$ cat src/rtl/dff_pipe_if.sv
// dff_pipe_if: data/valid/control bundle for the dff_pipe delay line.
// Parity signals exist only when DFF_PIPE_PARITY_EN is defined.
interface dff_pipe_if #(
  parameter int WIDTH = 8,
  parameter int DEPTH = 4
);
  localparam int OCC_W = $clog2(DEPTH + 1);

  logic             en;
  logic             flush;
  logic             d_valid;
  logic [WIDTH-1:0] d;
  logic             q_valid;
  logic [WIDTH-1:0] q;
  logic [OCC_W-1:0] occupancy;
`ifdef DFF_PIPE_PARITY_EN
  logic             par_inject;
  logic             parity_err;

  modport master (
    output en, flush, d_valid, d, par_inject,
    input  q_valid, q, occupancy, parity_err
  );
  modport slave (
    input  en, flush, d_valid, d, par_inject,
    output q_valid, q, occupancy, parity_err
  );
`else
  modport master (
    output en, flush, d_valid, d,
    input  q_valid, q, occupancy
  );
  modport slave (
    input  en, flush, d_valid, d,
    output q_valid, q, occupancy
  );
`endif
endinterface

$ cat src/rtl/dff_pipe.sv
// dff_pipe: valid-tagged multi-stage register pipeline with stall, flush and live occupancy.
// Optional per-stage parity bit is enabled by defining DFF_PIPE_PARITY_EN.
module dff_pipe #(
  parameter int               WIDTH     = 8,
  parameter int               DEPTH     = 4,
  parameter logic [WIDTH-1:0] RESET_VAL = {WIDTH{1'b0}}
) (
  input logic       clk,
  input logic       reset_n,
  dff_pipe_if.slave bus
);
  localparam int OCC_W = $clog2(DEPTH + 1);
  localparam int LAST  = DEPTH - 1;

  logic [WIDTH-1:0] data_r [DEPTH];
  logic [WIDTH-1:0] data_s [DEPTH];
  logic [DEPTH-1:0] valid_r;
  logic [DEPTH-1:0] valid_s;
  logic [OCC_W-1:0] occ_r;
  logic [OCC_W-1:0] occ_s;

`ifdef DFF_PIPE_PARITY_EN
  logic [DEPTH-1:0] par_r;
  logic [DEPTH-1:0] par_s;

  function automatic logic calc_parity(input logic [WIDTH-1:0] v);
    return ^v;
  endfunction
`endif

  // Next-state of every stage: flush beats en, and en=0 holds everything.
  always_comb begin
    data_s  = data_r;
    valid_s = valid_r;
    occ_s   = occ_r;
`ifdef DFF_PIPE_PARITY_EN
    par_s   = par_r;
`endif
    if (bus.flush) begin
      for (int i = 0; i < DEPTH; i++) begin
        data_s[i] = RESET_VAL;
      end
      valid_s = {DEPTH{1'b0}};
      occ_s   = {OCC_W{1'b0}};
`ifdef DFF_PIPE_PARITY_EN
      par_s   = {DEPTH{1'b0}};
`endif
    end else if (bus.en) begin
      for (int i = LAST; i > 0; i--) begin
        data_s[i]  = data_r[i-1];
        valid_s[i] = valid_r[i-1];
`ifdef DFF_PIPE_PARITY_EN
        par_s[i]   = par_r[i-1];
`endif
      end
      // Invalid words enter as RESET_VAL so an empty stage never carries stale data.
      data_s[0]  = bus.d_valid ? bus.d : RESET_VAL;
      valid_s[0] = bus.d_valid;
`ifdef DFF_PIPE_PARITY_EN
      par_s[0]   = bus.d_valid ? (calc_parity(bus.d) ^ bus.par_inject) : 1'b0;
`endif
      occ_s = occ_r + OCC_W'(bus.d_valid) - OCC_W'(valid_r[LAST]);
    end else begin
      data_s  = data_r;
      valid_s = valid_r;
      occ_s   = occ_r;
`ifdef DFF_PIPE_PARITY_EN
      par_s   = par_r;
`endif
    end
  end

  // Stage, valid and occupancy registers.
  always_ff @(posedge clk or negedge reset_n) begin
    if (!reset_n) begin
      for (int i = 0; i < DEPTH; i++) begin
        data_r[i] <= RESET_VAL;
      end
      valid_r <= {DEPTH{1'b0}};
      occ_r   <= {OCC_W{1'b0}};
`ifdef DFF_PIPE_PARITY_EN
      par_r   <= {DEPTH{1'b0}};
`endif
    end else begin
      for (int i = 0; i < DEPTH; i++) begin
        data_r[i] <= data_s[i];
      end
      valid_r <= valid_s;
      occ_r   <= occ_s;
`ifdef DFF_PIPE_PARITY_EN
      par_r   <= par_s;
`endif
    end
  end

  assign bus.q         = data_r[LAST];
  assign bus.q_valid   = valid_r[LAST];
  assign bus.occupancy = occ_r;
`ifdef DFF_PIPE_PARITY_EN
  assign bus.parity_err = valid_r[LAST] & (calc_parity(data_r[LAST]) ^ par_r[LAST]);
`endif

endmodule
$ cat src/flat_wrapper.sv
// flat-port wrapper written by rule: the top's interface ports become plain ports
module dff_pipe_flat 
#(
  parameter int               WIDTH     = 8,
  parameter int               DEPTH     = 4,
  parameter logic [WIDTH-1:0] RESET_VAL = {WIDTH{1'b0}}
)
  (clk, reset_n, bus_en, bus_flush, bus_d_valid, bus_d, bus_q_valid, bus_q, bus_occupancy);
  dff_pipe_if #(.WIDTH(WIDTH), .DEPTH(DEPTH)) bus_i ();
  input logic clk;
  input logic reset_n;
  input wire logic [$bits(bus_i.en)-1:0] bus_en;
  input wire logic [$bits(bus_i.flush)-1:0] bus_flush;
  input wire logic [$bits(bus_i.d_valid)-1:0] bus_d_valid;
  input wire logic [$bits(bus_i.d)-1:0] bus_d;
  output wire logic [$bits(bus_i.q_valid)-1:0] bus_q_valid;
  output wire logic [$bits(bus_i.q)-1:0] bus_q;
  output wire logic [$bits(bus_i.occupancy)-1:0] bus_occupancy;
  assign bus_i.en = bus_en;
  assign bus_i.flush = bus_flush;
  assign bus_i.d_valid = bus_d_valid;
  assign bus_i.d = bus_d;
  assign bus_q_valid = bus_i.q_valid;
  assign bus_q = bus_i.q;
  assign bus_occupancy = bus_i.occupancy;
  dff_pipe #(.WIDTH(WIDTH), .DEPTH(DEPTH), .RESET_VAL(RESET_VAL)) u_core (.clk(clk), .reset_n(reset_n), .bus(bus_i));
endmodule
$ cat config.mk
export PLATFORM = asap7
export DESIGN_NAME = dff_pipe_flat
export DESIGN_NICKNAME = d
export VERILOG_FILES = /design/src/rtl/dff_pipe_if.sv /design/src/rtl/dff_pipe.sv /design/src/flat_wrapper.sv
export SDC_FILE = /design/constraint.sdc
export NUM_CORES = 1
export LEC_CHECK = 0
export BUFFER_PORTS_ARGS = -buffer_cell BUFx2_ASAP7_75t_R
export CAP_MARGIN = 10
export CELL_PAD_IN_SITES_DETAIL_PLACEMENT = 1
export CELL_PAD_IN_SITES_GLOBAL_PLACEMENT = 2
export CORE_UTILIZATION = 40
export CORNER = BC
export DETAILED_ROUTE_END_ITERATION = 7
export GPL_TIMING_DRIVEN = 0
export PLACE_DENSITY_LB_ADDON = 0.1
export SYNTH_ARGS = -nofsm -noshare
export SYNTH_HDL_FRONTEND = slang
export SYNTH_SLANG_ARGS = --single-unit
$ cat constraint.sdc
# times in ps, capacitances in fF
create_clock -name clk -period 230 [get_ports clk]
set_input_delay 23 -clock clk [delete_from_list [all_inputs] [get_ports clk]]
set_output_delay 23 -clock clk [all_outputs]
set_load 3 [all_outputs]
-- Yosys cells after proc, flatten, opt, wreduce, memory -nomap -nowiden
Cells that the tools add are included.
- word-level logic and storage cells: 16
- input port bits: 13
- memories kept: 0
- ROM bits: 0
- output and inout port bits: 12
- bits in latches: 0
- memory bits (writable): 0
- register bits after elaboration: 39
- div/mod/pow operators: 0
- reduce and logical (&&, ||, !) cells: 1
- shifts and indexed selects: 0
- equality and inequality tests: 0
- add/sub/neg operators: 2
- bitwise operators: 0
- $mul: 0
- muxes and demuxes: 7
- order comparisons: 0
- operators with widths (kind ; count):
    32-bit 2-to-1 mux ; 2
    4-bit 2-to-1 mux ; 2
    8-bit 2-to-1 mux ; 1
    3-bit 2-to-1 mux ; 2
    3-bit by 1-bit adder with 3-bit output ; 1
    3-bit by 1-bit subtractor with 3-bit output ; 1
    2-bit nonzero test ; 1

-- Logic depth before layout (Yosys ltp)
Gate-level depths: netlist of run 1.
- word-level depth: 4
- depth in mapped cells: 6
- gate-level depth less buffers: 6

-- Worst setup path before layout of run 1
No wires, ideal clock.
- path type: register -> register
- start point: reg u_core.occ_r[0] (netlist: u_core.bus.occupancy[0])
- end point: reg u_core.occ_r[2] (netlist: u_core.bus.occupancy[2])
- stages on the path, launching flop included: 7
- clock period less this slack: 182.9 ps
- arrival time: 168.2 ps
- library setup time: 14.7 ps
- path buffers: 0
- slack: 47.1 ps
- data required time: 215.3 ps
- path through: DFFASRHQNx1 XOR2x2 AND2x2 FAx1 XNOR2x2 AND3x1 OA21x2
- cells in the longest elaborated chain, start to end: 4
- RTL lines (what ; line ; source):
    start: declaration ; dff_pipe.sv:19 ; logic [OCC_W-1:0] occ_r;
    start signal: assignment ; dff_pipe.sv:80 ; occ_r <= {OCC_W{1'b0}};
    start signal: assignment ; dff_pipe.sv:89 ; occ_r <= occ_s;
    3-bit by 1-bit adder with 3-bit output ; dff_pipe.sv:62 ; occ_s = occ_r + OCC_W'(bus.d_valid) - OCC_W'(valid_r[LAST]);
    3-bit by 1-bit subtractor with 3-bit output ; dff_pipe.sv:62 ;
    3-bit 2-to-1 mux ; dff_pipe.sv:48 ; end else if (bus.en) begin
    3-bit 2-to-1 mux ; dff_pipe.sv:39 ; if (bus.flush) begin
No other way between the ends. The select of a mux whose other input is x is not followed.
A chain may end at the register's enable or synchronous reset.

-- Worst setup path in the final report of run 1
Ends and elaborated chain as after synthesis.

==> metrics.csv, run 1 <==
metric,value,unit
grt_max_degree,40,
worst_pin_slew,134,ps
whs,0.398,ps
overflow,0,
dr.pass1.iters,2,
fin_crit,191,ps
max-vdd-ir-drop,3.05,mV
crit_chain,XOR2x2 -> AND2x2 -> FAx1 -> XNOR2x2 -> AND3x1 -> OA21x2,
cp.arrival,222,ps
skew,3.53,ps
yosysTopAreaCell,DFFASRHQNx1,
fin_area,33.9,sq um
timing.rr.start,u_core.bus.occupancy[0]$_DFFE_PN0P_,
io_pins,25,
cts_tree,done,
power.density,13500,nW/um^2
drc_errors,0,
avgViaCountPerCell,5.56,
antenna_cells,0,
dp.cells,300,
worstPathRequired,261,ps
n_fill_cell,446,
critPathMaxStageDelay,61,ps
hp-class,in -> async,
clk_latency,40,ps
final_util,50.3,%
grt_pass1_wl,809,um
async_reset_ff_share,100,%
syn_area,27.9,sq um
root_buffer,BUFx2,
place_hpwl,332,um
r2r-end,u_core.bus.occupancy[2]$_DFFE_PN0P_,
cp-start-kind,flip-flop,
status,completed,
cts_setup_buffers,0,
slew-limit-headroom,58.2,%
floorplan.die.width,10.4,um
cts-htree-levels,2,
synth_top_area_share,53.0,%
fin_cells,309,
worstPathMaxFanout,5,
gp_congestion,0.503,
finalHoldViolCount,0,
vias,1717,
portBuffers,23,
wl_per_cell,1.55,um
ys_seq_elements,39,
core_region_area,67.4,sq um
synthTopCellsByArea,"DFFASRHQNx1 (53%), OA211x2 (12%), NAND2x1 (9.4%), OA21x2 (3.7%), INVx1 (3.4%)",
yosys_warnings,1,
clock-sinks,39,
initialDrtViolationCount,45,
ant_nets,0,
area_delta_synth_final,21.3,%
cts.path.max_buffers,2,
seq_area,14.8,sq um
regToRegSetupSlack,39,ps
fp.dieH,10.4,um
die_area,107,sq um
placed_area,33.0,sq um
row_count,30,
syn_inst,179,
track_usage,5.91,%
tns,0,ps
clk_pin_slew_worst_paths,29,ps
wirelength,478,um
cts_buffers,5,
avgSynthCellArea,0.156,sq um
critPathKind,reg -> reg,
r2r_cells,6,
crit_path_end_kind,flip-flop,
total_power,0.458,mW
grt_pass1_vias,1658,
ys_seq_area_share,53.0,%
setup_viol,0,
synth_ff_type,DFFASRHQNx1,
finalCritPeriodShare,83.0,%
crit_path_start,u_core.bus.occupancy[0]$_DFFE_PN0P_,
initial_core_util,41.5,%
fmax,5240,MHz
drv_cap,0,
setup_slack,39.2,ps
synth_cell_types,18,
place_ws,41.6,ps
final_nets,262,
rsz0062_at_grt,false,
cp-endpoint,u_core.bus.occupancy[2]$_DFFE_PN0P_,
multi_input_area,9.61,sq um
leakage,15.3,nW
worst_path_max_delay_cell,DFFASRHQNx1,
layout-drive-gt1-share,39.4,%
slew_violations,0,
-- Yosys cell counts (all sizes together), types with 2 or more instances --
cell,n
AND3,10
AOI21,2
BUF,22
DFFASRHQN,39
INV,23
NAND2,30
NOR2,8
OA21,10
OA211,29
XNOR2,2
-- what timing repair did --
item / CTS / global route
gates resized for setup: 0 / 0
hold buffers: 0 / 1
hold endpoints to repair: 0 / 1
-- cells in the final DEF, fill, tap and decap left out, types with 6 or more instances in the layout --
cell         Yosys  layout
DFFASRHQNx1     39      39
BUFx6f           6       6
BUFx2           13      42
OA211x2         29      29
TIEHIx1          1      39
NAND2x1         30      30
NOR2x1           8       8
AND3x1          10      10
OA21x2          10      10
INVx1           22      22
-- worst max-delay path: cells and delay by family (launching register included) --
kind | cells | cell delay, ps
DFF | 1 | 61
xor gates and xnor gates | 2 | 57
and+or+nand+nor | 2 | 34
AOI/OAI and AO/OA | 1 | 15
adders and majority gates | 1 | 13
-- final cells by class --
class	count	share of cell area, %
multi-input combinational	94	28.4
timing repair buffer	24	5.17
tap	60	5.17
tie	39	5.04
sequential	39	43.7
buffer	22	7.19
clock buffer	6	1.77
inverter	23	3.10
clock inverter	2	0.517
-- cells by family (layout without fill, tap and decap cells) --
kind of cell    Yosys count  in the layout  share of synthesized area (%)
xor+xnor                  3              3                           1.72
compound gates           41             41                           16.6
simple gates             49             49                           15.4
fa+ha+maj                 1              1                          0.731
buf+inv                  45             77                           12.5
other cells               1             39                          0.157
flops                    39             39                           53.0
-- worst min-delay path by stage --
stage / from / endpoint / slack [ps] / cells past startpoint
after floorplan: reset_n / u_core.bus.occupancy[0]$_DFFE_PN0P_ / 6 / 0
after global placement: bus_d[4] / u_core.data_r[28]$_DFFE_PN0P_ / 48 / 3
after detailed placement: bus_d[4] / u_core.data_r[28]$_DFFE_PN0P_ / 49 / 3
after CTS: bus_d[3] / u_core.data_r[27]$_DFFE_PN0P_ / 2 / 3
after global routing: bus_d[2] / u_core.data_r[26]$_DFFE_PN0P_ / 0.09 / 3
final: reset_n / u_core.bus.q[2]$_DFFE_PN0P_ / 0.4 / 1
-- per-layer routing --
| metal | GRT usage (%) | routed length (um) | part of all wire [%] |
|---|---|---|---|
| M5 | 1.51 | 10 | 2.1 |
| M6 | 0 | 0 | 0 |
| M4 | 2.27 | 29 | 6.1 |
| M3 | 11.3 | 224 | 47 |
| M7 | 0 | 0 | 0 |
| M2 | 13.9 | 214 | 45 |
-- sequential cells by signal, indices dropped and copies added (netlist names) --
signal / flops
u_core.data_r: 24
u_core.bus.q: 8
u_core.valid_r: 4
u_core.bus.occupancy: 3
-- power by group --
part	total, mW	switching [mW]	internal [mW]
sequential	0.195	0.0109	0.184
clock	0.158	0.0924	0.0654
combinational	0.105	0.0542	0.0512
total	0.458	0.158	0.300
(Power assumes the default switching activity.)
==> run 2: changes to the inputs <==
--- a/config.mk
+++ b/config.mk
@@ -9,7 +9,7 @@
 export CAP_MARGIN = 10
 export CELL_PAD_IN_SITES_DETAIL_PLACEMENT = 1
 export CELL_PAD_IN_SITES_GLOBAL_PLACEMENT = 2
-export CORE_UTILIZATION = 40
+export CORE_UTILIZATION = 36
 export CORNER = BC
 export DETAILED_ROUTE_END_ITERATION = 7
 export GPL_TIMING_DRIVEN = 0
==> constraint.sdc (replaced) <==
# times in ps, capacitances in fF
create_clock -name clk -period 175 [get_ports clk]
set_input_delay 17.5 -clock clk [delete_from_list [all_inputs] [get_ports clk]]
set_output_delay 17.5 -clock clk [all_outputs]
set_load 3 [all_outputs]
==> metrics.csv, run 2 (same netlist as run 1, synthesis figures left out) <==
metric,value,unit,change
place_hpwl,327,um,was 332 um
dr.pass1.iters,3,,was 2
layout_common_cells,"BUFx2 (50), DFFASRHQNx1 (39), TIEHIx1 (39)",,"was BUFx2 (42), DFFASRHQNx1 (39), TIEHIx1 (39)"
cts_tree,done,,unchanged
floorplan.die.width,10.8,um,was 10.4 um
clock-sinks,39,,unchanged
gp_congestion,0.505,,was 0.503
vias,1734,,was 1717
final_util,46.1,%,was 50.3%
initialDrtViolationCount,57,,was 45
grt_pass1_wl,797,um,was 809 um
place_ws,-10.8,ps,was 41.6 ps
r2r-end,u_core.bus.occupancy[2]$_DFFE_PN0P_,,unchanged
p_int,0.407,mW,was 0.300 mW
clk_pin_slew_worst_paths,27,ps,was 29 ps
antenna_cells,0,,unchanged
setup_slack,-6.19,ps,was 39.2 ps
p_seq_share,42.0,%,was 42.5%
fin_crit,181,ps,was 191 ps
wl_per_cell,1.44,um,was 1.55 um
row_count,32,,was 30
max-vdd-ir-drop,3.26,mV,was 3.05 mV
cp.arrival,208,ps,was 222 ps
fin_cells,323,,was 309
rsz0062_at_grt,true,,was false
portBuffers,23,,unchanged
cp-endpoint,u_core.bus.occupancy[2]$_DFFE_PN0P_,,unchanged
overflow,0,,unchanged
finalHoldViolCount,0,,unchanged
n_fill_cell,505,,was 446
clock_power_share,34.0,%,was 34.5%
area_delta_synth_final,24.7,%,was 21.3%
regMostFlops,u_core.data_r,,unchanged
finalCritPeriodShare,104,%,was 83.0%
drv_cap,0,,unchanged
worstPathMaxFanout,3,,was 5
largest_register_ffs,24,,unchanged
clk_latency,39,ps,was 40 ps
violations,setup timing,,
r2r_cells,6,,unchanged
swShare,32.9,%,was 34.4%
worstPathRequired,202,ps,was 261 ps
worst_pin_slew,125,ps,was 134 ps
crit_path_end_kind,flip-flop,,unchanged
wirelength,464,um,was 478 um
fp.dieH,10.8,um,was 10.4 um
grt_max_degree,40,,unchanged
dp.cells,304,,was 300
power.density,17400,nW/um^2,was 13500 nW/um^2
cp-start-kind,flip-flop,,unchanged
ant_nets,0,,unchanged
hp-class,in -> async,,unchanged
whs,7.47,ps,was 0.398 ps
setup_viol,1,,was 0
tns,-6.19,ps,was 0 ps
p_sw,0.200,mW,was 0.158 mW
placed_area,33.2,sq um,was 33.0 sq um
die_area,117,sq um,was 107 sq um
final_common_cell,BUFx2,,unchanged
fmax,5520,MHz,was 5240 MHz
regToRegSetupSlack,-6,ps,was 39 ps
drc_errors,0,,unchanged
grt_pass1_vias,1681,,was 1658
cts.path.max_buffers,2,,unchanged
final_nets,272,,was 262
core_region_area,75.6,sq um,was 67.4 sq um
initial_core_util,36.9,%,was 41.5%
total_power,0.607,mW,was 0.458 mW
layout-drive-gt1-share,41.7,%,was 39.4%
critPathKind,reg -> reg,,unchanged
leakage,16.0,nW,was 15.3 nW
fin_area,34.8,sq um,was 33.9 sq um
track_usage,5.48,%,was 5.91%
slew-limit-headroom,60.9,%,was 58.2%
timing.rr.start,u_core.valid_r[3]$_DFFE_PN0P_,,was u_core.bus.occupancy[0]$_DFFE_PN0P_
cts_buffers,5,,unchanged
cts-htree-levels,2,,unchanged
pwr-share-comb,24.0,%,was 23.0%
status,"finished, violations left",,was completed
skew,3.08,ps,was 3.53 ps
crit_path_start,u_core.valid_r[3]$_DFFE_PN0P_,,was u_core.bus.occupancy[0]$_DFFE_PN0P_
slew_violations,0,,unchanged
io_pins,25,,unchanged
root_buffer,BUFx2,,unchanged
avgViaCountPerCell,5.37,,was 5.56
[run 2: cell types whose count changed in the layout (fill, tap and decap cells not counted)]
cell and delta:
INVx4 +1, BUFx8 +2, BUFx2 +8, AND2x2 -1, INVx5 -1, AND2x4 +1, BUFx12 -1, INVx3 -1
BUFx3 +2
[run 2: repair_timing]
action                                 in CTS  in global routing
setup buffers                               2                  0
hold buffers                                8                  1
resized for setup                           0                  0
endpoints found under the hold margin      14                  1
pin swaps                                   1                  2
setup endpoints to repair                   2                  2
[run 2: area by class of cell]
cell class / instances / area [sq um] / share of cell area (%)
multi-input combinational: 94 / 9.67 / 27.8
buffer: 22 / 2.43 / 6.99
timing repair buffer: 34 / 2.51 / 7.20
tie: 39 / 1.71 / 4.90
clock buffer: 7 / 0.714 / 2.05
tap: 64 / 1.87 / 5.36
sequential: 39 / 14.8 / 42.5
inverter: 23 / 1.05 / 3.02
clock inverter: 1 / 0.0875 / 0.251
[run 2: routing by layer]
metal / track usage [%] / vias to the layer above / wire, um
M1: - / 687 / -
M2: 12.6 / 983 / 198
M3: 10.6 / 50 / 220
M4: 2.25 / 14 / 33
M5: 1.44 / 0 / 11
M6: 0 / 0 / 0
M7: 0 / - / 0
[run 2: worst min path at each step]
stage	from	end	slack, ps	depth (start not counted)
final	reset_n	u_core.data_r[27]$_DFFE_PN0P_	7	2
after global routing	bus_d[0]	u_core.data_r[24]$_DFFE_PN0P_	8	4
after CTS	bus_d[6]	u_core.data_r[30]$_DFFE_PN0P_	0.6	3
after detailed placement	bus_d[0]	u_core.data_r[24]$_DFFE_PN0P_	43	3
after global placement	bus_d[0]	u_core.data_r[24]$_DFFE_PN0P_	43	3
after floorplan	reset_n	u_core.bus.occupancy[0]$_DFFE_PN0P_	0.6	0
[run 2: power groups by stage]
| stage | combinational, mW | sequential (mW) | clock, mW |
|---|---|---|---|
| 2_1_floorplan | 0.110 | 0.261 | 0 |
| 3_3_place_gp | 0.139 | 0.263 | 0 |
| 3_5_place_dp | 0.140 | 0.263 | 0 |
| 4_1_cts | 0.147 | 0.255 | 0.211 |
| 5_1_grt | 0.154 | 0.256 | 0.220 |
| 6_report | 0.146 | 0.255 | 0.207 |
[run 2: critical path, cell delays in order (launching register included)]
cell and delay, ps:
DFFASRHQNx1 53, XOR2x2 29, AND2x4 14, FAx1 13, XNOR2x2 26, AND3x1 18
OA21x2 15
==> run 3: changes to the inputs <==
--- a/config.mk
+++ b/config.mk
@@ -14,6 +14,8 @@
 export DETAILED_ROUTE_END_ITERATION = 7
 export GPL_TIMING_DRIVEN = 0
 export PLACE_DENSITY_LB_ADDON = 0.1
+export RECOVER_POWER = 100
 export SYNTH_ARGS = -nofsm -noshare
 export SYNTH_HDL_FRONTEND = slang
 export SYNTH_SLANG_ARGS = --single-unit
+export TNS_END_PERCENT = 30
==> constraint.sdc (replaced) <==
# times in ps, capacitances in fF
create_clock -name clk -period 175 [get_ports clk]
set_input_delay 8.75 -clock clk [delete_from_list [all_inputs] [get_ports clk]]
set_output_delay 8.75 -clock clk [all_outputs]
set_load 3 [all_outputs]
==> metrics.csv, run 3 (same netlist as run 1, synthesis figures left out) <==
metric,value,unit,change
status,"finished, violations left",,unchanged
violations,"hold timing, setup timing",,was setup timing
regToRegSetupSlack,-6,ps,about the same
wirelength,470,um,was 464 um
worstPathMaxFanout,3,,unchanged
wl_per_cell,1.43,um,was 1.44 um
cp-start-kind,flip-flop,,unchanged
largest_register_ffs,24,,unchanged
io_pins,25,,unchanged
layout_common_cells,"BUFx2 (56), DFFASRHQNx1 (39), TIEHIx1 (39)",,"was BUFx2 (50), DFFASRHQNx1 (39), TIEHIx1 (39)"
max-vdd-ir-drop,3.36,mV,was 3.26 mV
crit_path_end_kind,flip-flop,,unchanged
place_hpwl,327,um,unchanged
die_area,117,sq um,unchanged
cts_resized,0,,unchanged
setup_viol,1,,unchanged
hp-class,in -> async,,unchanged
power.density,17300,nW/um^2,was 17400 nW/um^2
fp.dieH,10.8,um,unchanged
vias,1759,,was 1734
cts-htree-levels,2,,unchanged
whs,-0.834,ps,was 7.47 ps
critPathKind,reg -> reg,,unchanged
grt_pass1_vias,1684,,was 1681
place_ws,-10.8,ps,unchanged
finalCritPeriodShare,104,%,about the same
antenna_cells,0,,unchanged
drv_cap,0,,unchanged
fin_cells,328,,was 323
cts_tree,done,,unchanged
avgViaCountPerCell,5.36,,was 5.37
grtUsagem3,10.6,%,unchanged
ant_nets,0,,unchanged
pwr-share-comb,24.2,%,was 24.0%
p_int,0.409,mW,was 0.407 mW
track_usage,5.48,%,about the same
gr-usage-m4,2.25,%,unchanged
p_seq_share,41.8,%,was 42.0%
top_usage_layer,M2,,unchanged
row_count,32,,unchanged
leakage,16.2,nW,was 16.0 nW
dr.pass1.iters,3,,unchanged
dp.cells,304,,unchanged
final_nets,277,,was 272
slew-limit-headroom,60.8,%,was 60.9%
worst_pin_slew,125,ps,about the same
area_delta_synth_final,26.0,%,was 24.7%
setup_slack,-6.16,ps,was -6.19 ps
drc_errors,0,,unchanged
regMostFlops,u_core.data_r,,unchanged
clk_pin_slew_worst_paths,27,ps,about the same
finalHoldViolCount,1,,was 0
skew,3.14,ps,was 3.08 ps
clock-sinks,39,,unchanged
portBuffers,23,,unchanged
initialDrtViolationCount,44,,was 57
cts_buffers,5,,unchanged
p_sw,0.200,mW,about the same
worstPathRequired,202,ps,about the same
layout-drive-gt1-share,42.8,%,was 41.7%
final_common_cell,BUFx2,,unchanged
gp_congestion,0.505,,unchanged
clock_power_share,34.0,%,about the same
initial_core_util,36.9,%,unchanged
grt_pass1_wl,798,um,was 797 um
slew_violations,0,,unchanged
grt_max_degree,40,,unchanged
rsz0062_at_grt,true,,unchanged
floorplan.die.width,10.8,um,unchanged
root_buffer,BUFx2,,unchanged
fmax,5520,MHz,about the same
overflow,0,,unchanged
core_region_area,75.6,sq um,unchanged
clk_latency,39,ps,about the same
fin_crit,181,ps,about the same
cp.arrival,208,ps,about the same
cts.path.max_buffers,2,,unchanged
swShare,32.9,%,about the same
use_m2,12.6,%,about the same
## run 3: cell count changes in the layout (fill, tap and decap cells not counted)
cell,previous run,this run
BUFx2,50,56
BUFx3,3,2
## run 3: per-stage QoR
| stage | power, mW | setup TNS (ps) | area (sq um) | util, % | hold WS (ps) |
|---|---|---|---|---|---|
| floorplan | 0.372 | -5.29 | 29.6 | - | -8.15 |
| global placement | 0.402 | -14.5 | 33.2 | 43.9 | 34.1 |
| detailed placement | 0.402 | -14.5 | 33.2 | 43.9 | 34.3 |
| CTS | 0.613 | -4.76 | 34.8 | 46.1 | 0.369 |
| global route | 0.632 | -10.9 | 35.2 | 46.5 | 0.448 |
| finish | 0.609 | -6.16 | 35.2 | 46.5 | -0.834 |
## run 3: layout make-up
type	instances	area (sq um)
fill	512	40.4
sequential	39	14.8
multi-input combinational	94	9.67
timing repair buffer	39	2.86
buffer	22	2.43
tap	64	1.87
tie	39	1.71
inverter	23	1.05
clock buffer	7	0.714
clock inverter	1	0.0875
## run 3: worst paths after layout
check / start / endpoint / cells past startpoint
max in group asynchronous: reset_n / u_core.valid_r[1]$_DFFE_PN0P_ / 2
min in group clk: bus_d[1] / u_core.data_r[25]$_DFFE_PN0P_ / 4
min: reset_n / u_core.data_r[27]$_DFFE_PN0P_ / 2
min reg2reg: u_core.data_r[18]$_DFFE_PN0P_ / u_core.data_r[10]$_DFFE_PN0P_ / 2
max: u_core.valid_r[3]$_DFFE_PN0P_ / u_core.bus.occupancy[2]$_DFFE_PN0P_ / 6
max reg2reg: u_core.valid_r[3]$_DFFE_PN0P_ / u_core.bus.occupancy[2]$_DFFE_PN0P_ / 6
## run 3: routing by layer
| layer | routed length [um] | vias to the layer above |
|---|---|---|
| M1 | - | 697 |
| M3 | 220 | 60 |
| M2 | 201 | 988 |
| M5 | 11 | 0 |
| M6 | 0 | 0 |
| M4 | 37 | 14 |
| M7 | 0 | - |
## run 3: repair_timing
action | in CTS | in global routing
pin swaps | 1 | 2
hold buffers | 9 | 5
setup buffers | 2 | 0
cloned | 0 | 0
setup endpoints to repair | 2 | 2
hold endpoints to repair | 47 | 5
## run 3: worst max-delay path: stages (launching register included)
cell         delay, ps
DFFASRHQNx1         53
XOR2x2              29
AND2x4              14
FAx1                13
XNOR2x2             26
AND3x1              18
OA21x2              15
## run 3: power groups by stage
stage	logic, mW	clock network (mW)	registers [mW]
after floorplan	0.110	0	0.261
after global placement	0.139	0	0.263
after detailed placement	0.140	0	0.263
after global routing	0.156	0.220	0.256
final	0.148	0.207	0.255
after CTS	0.147	0.211	0.255
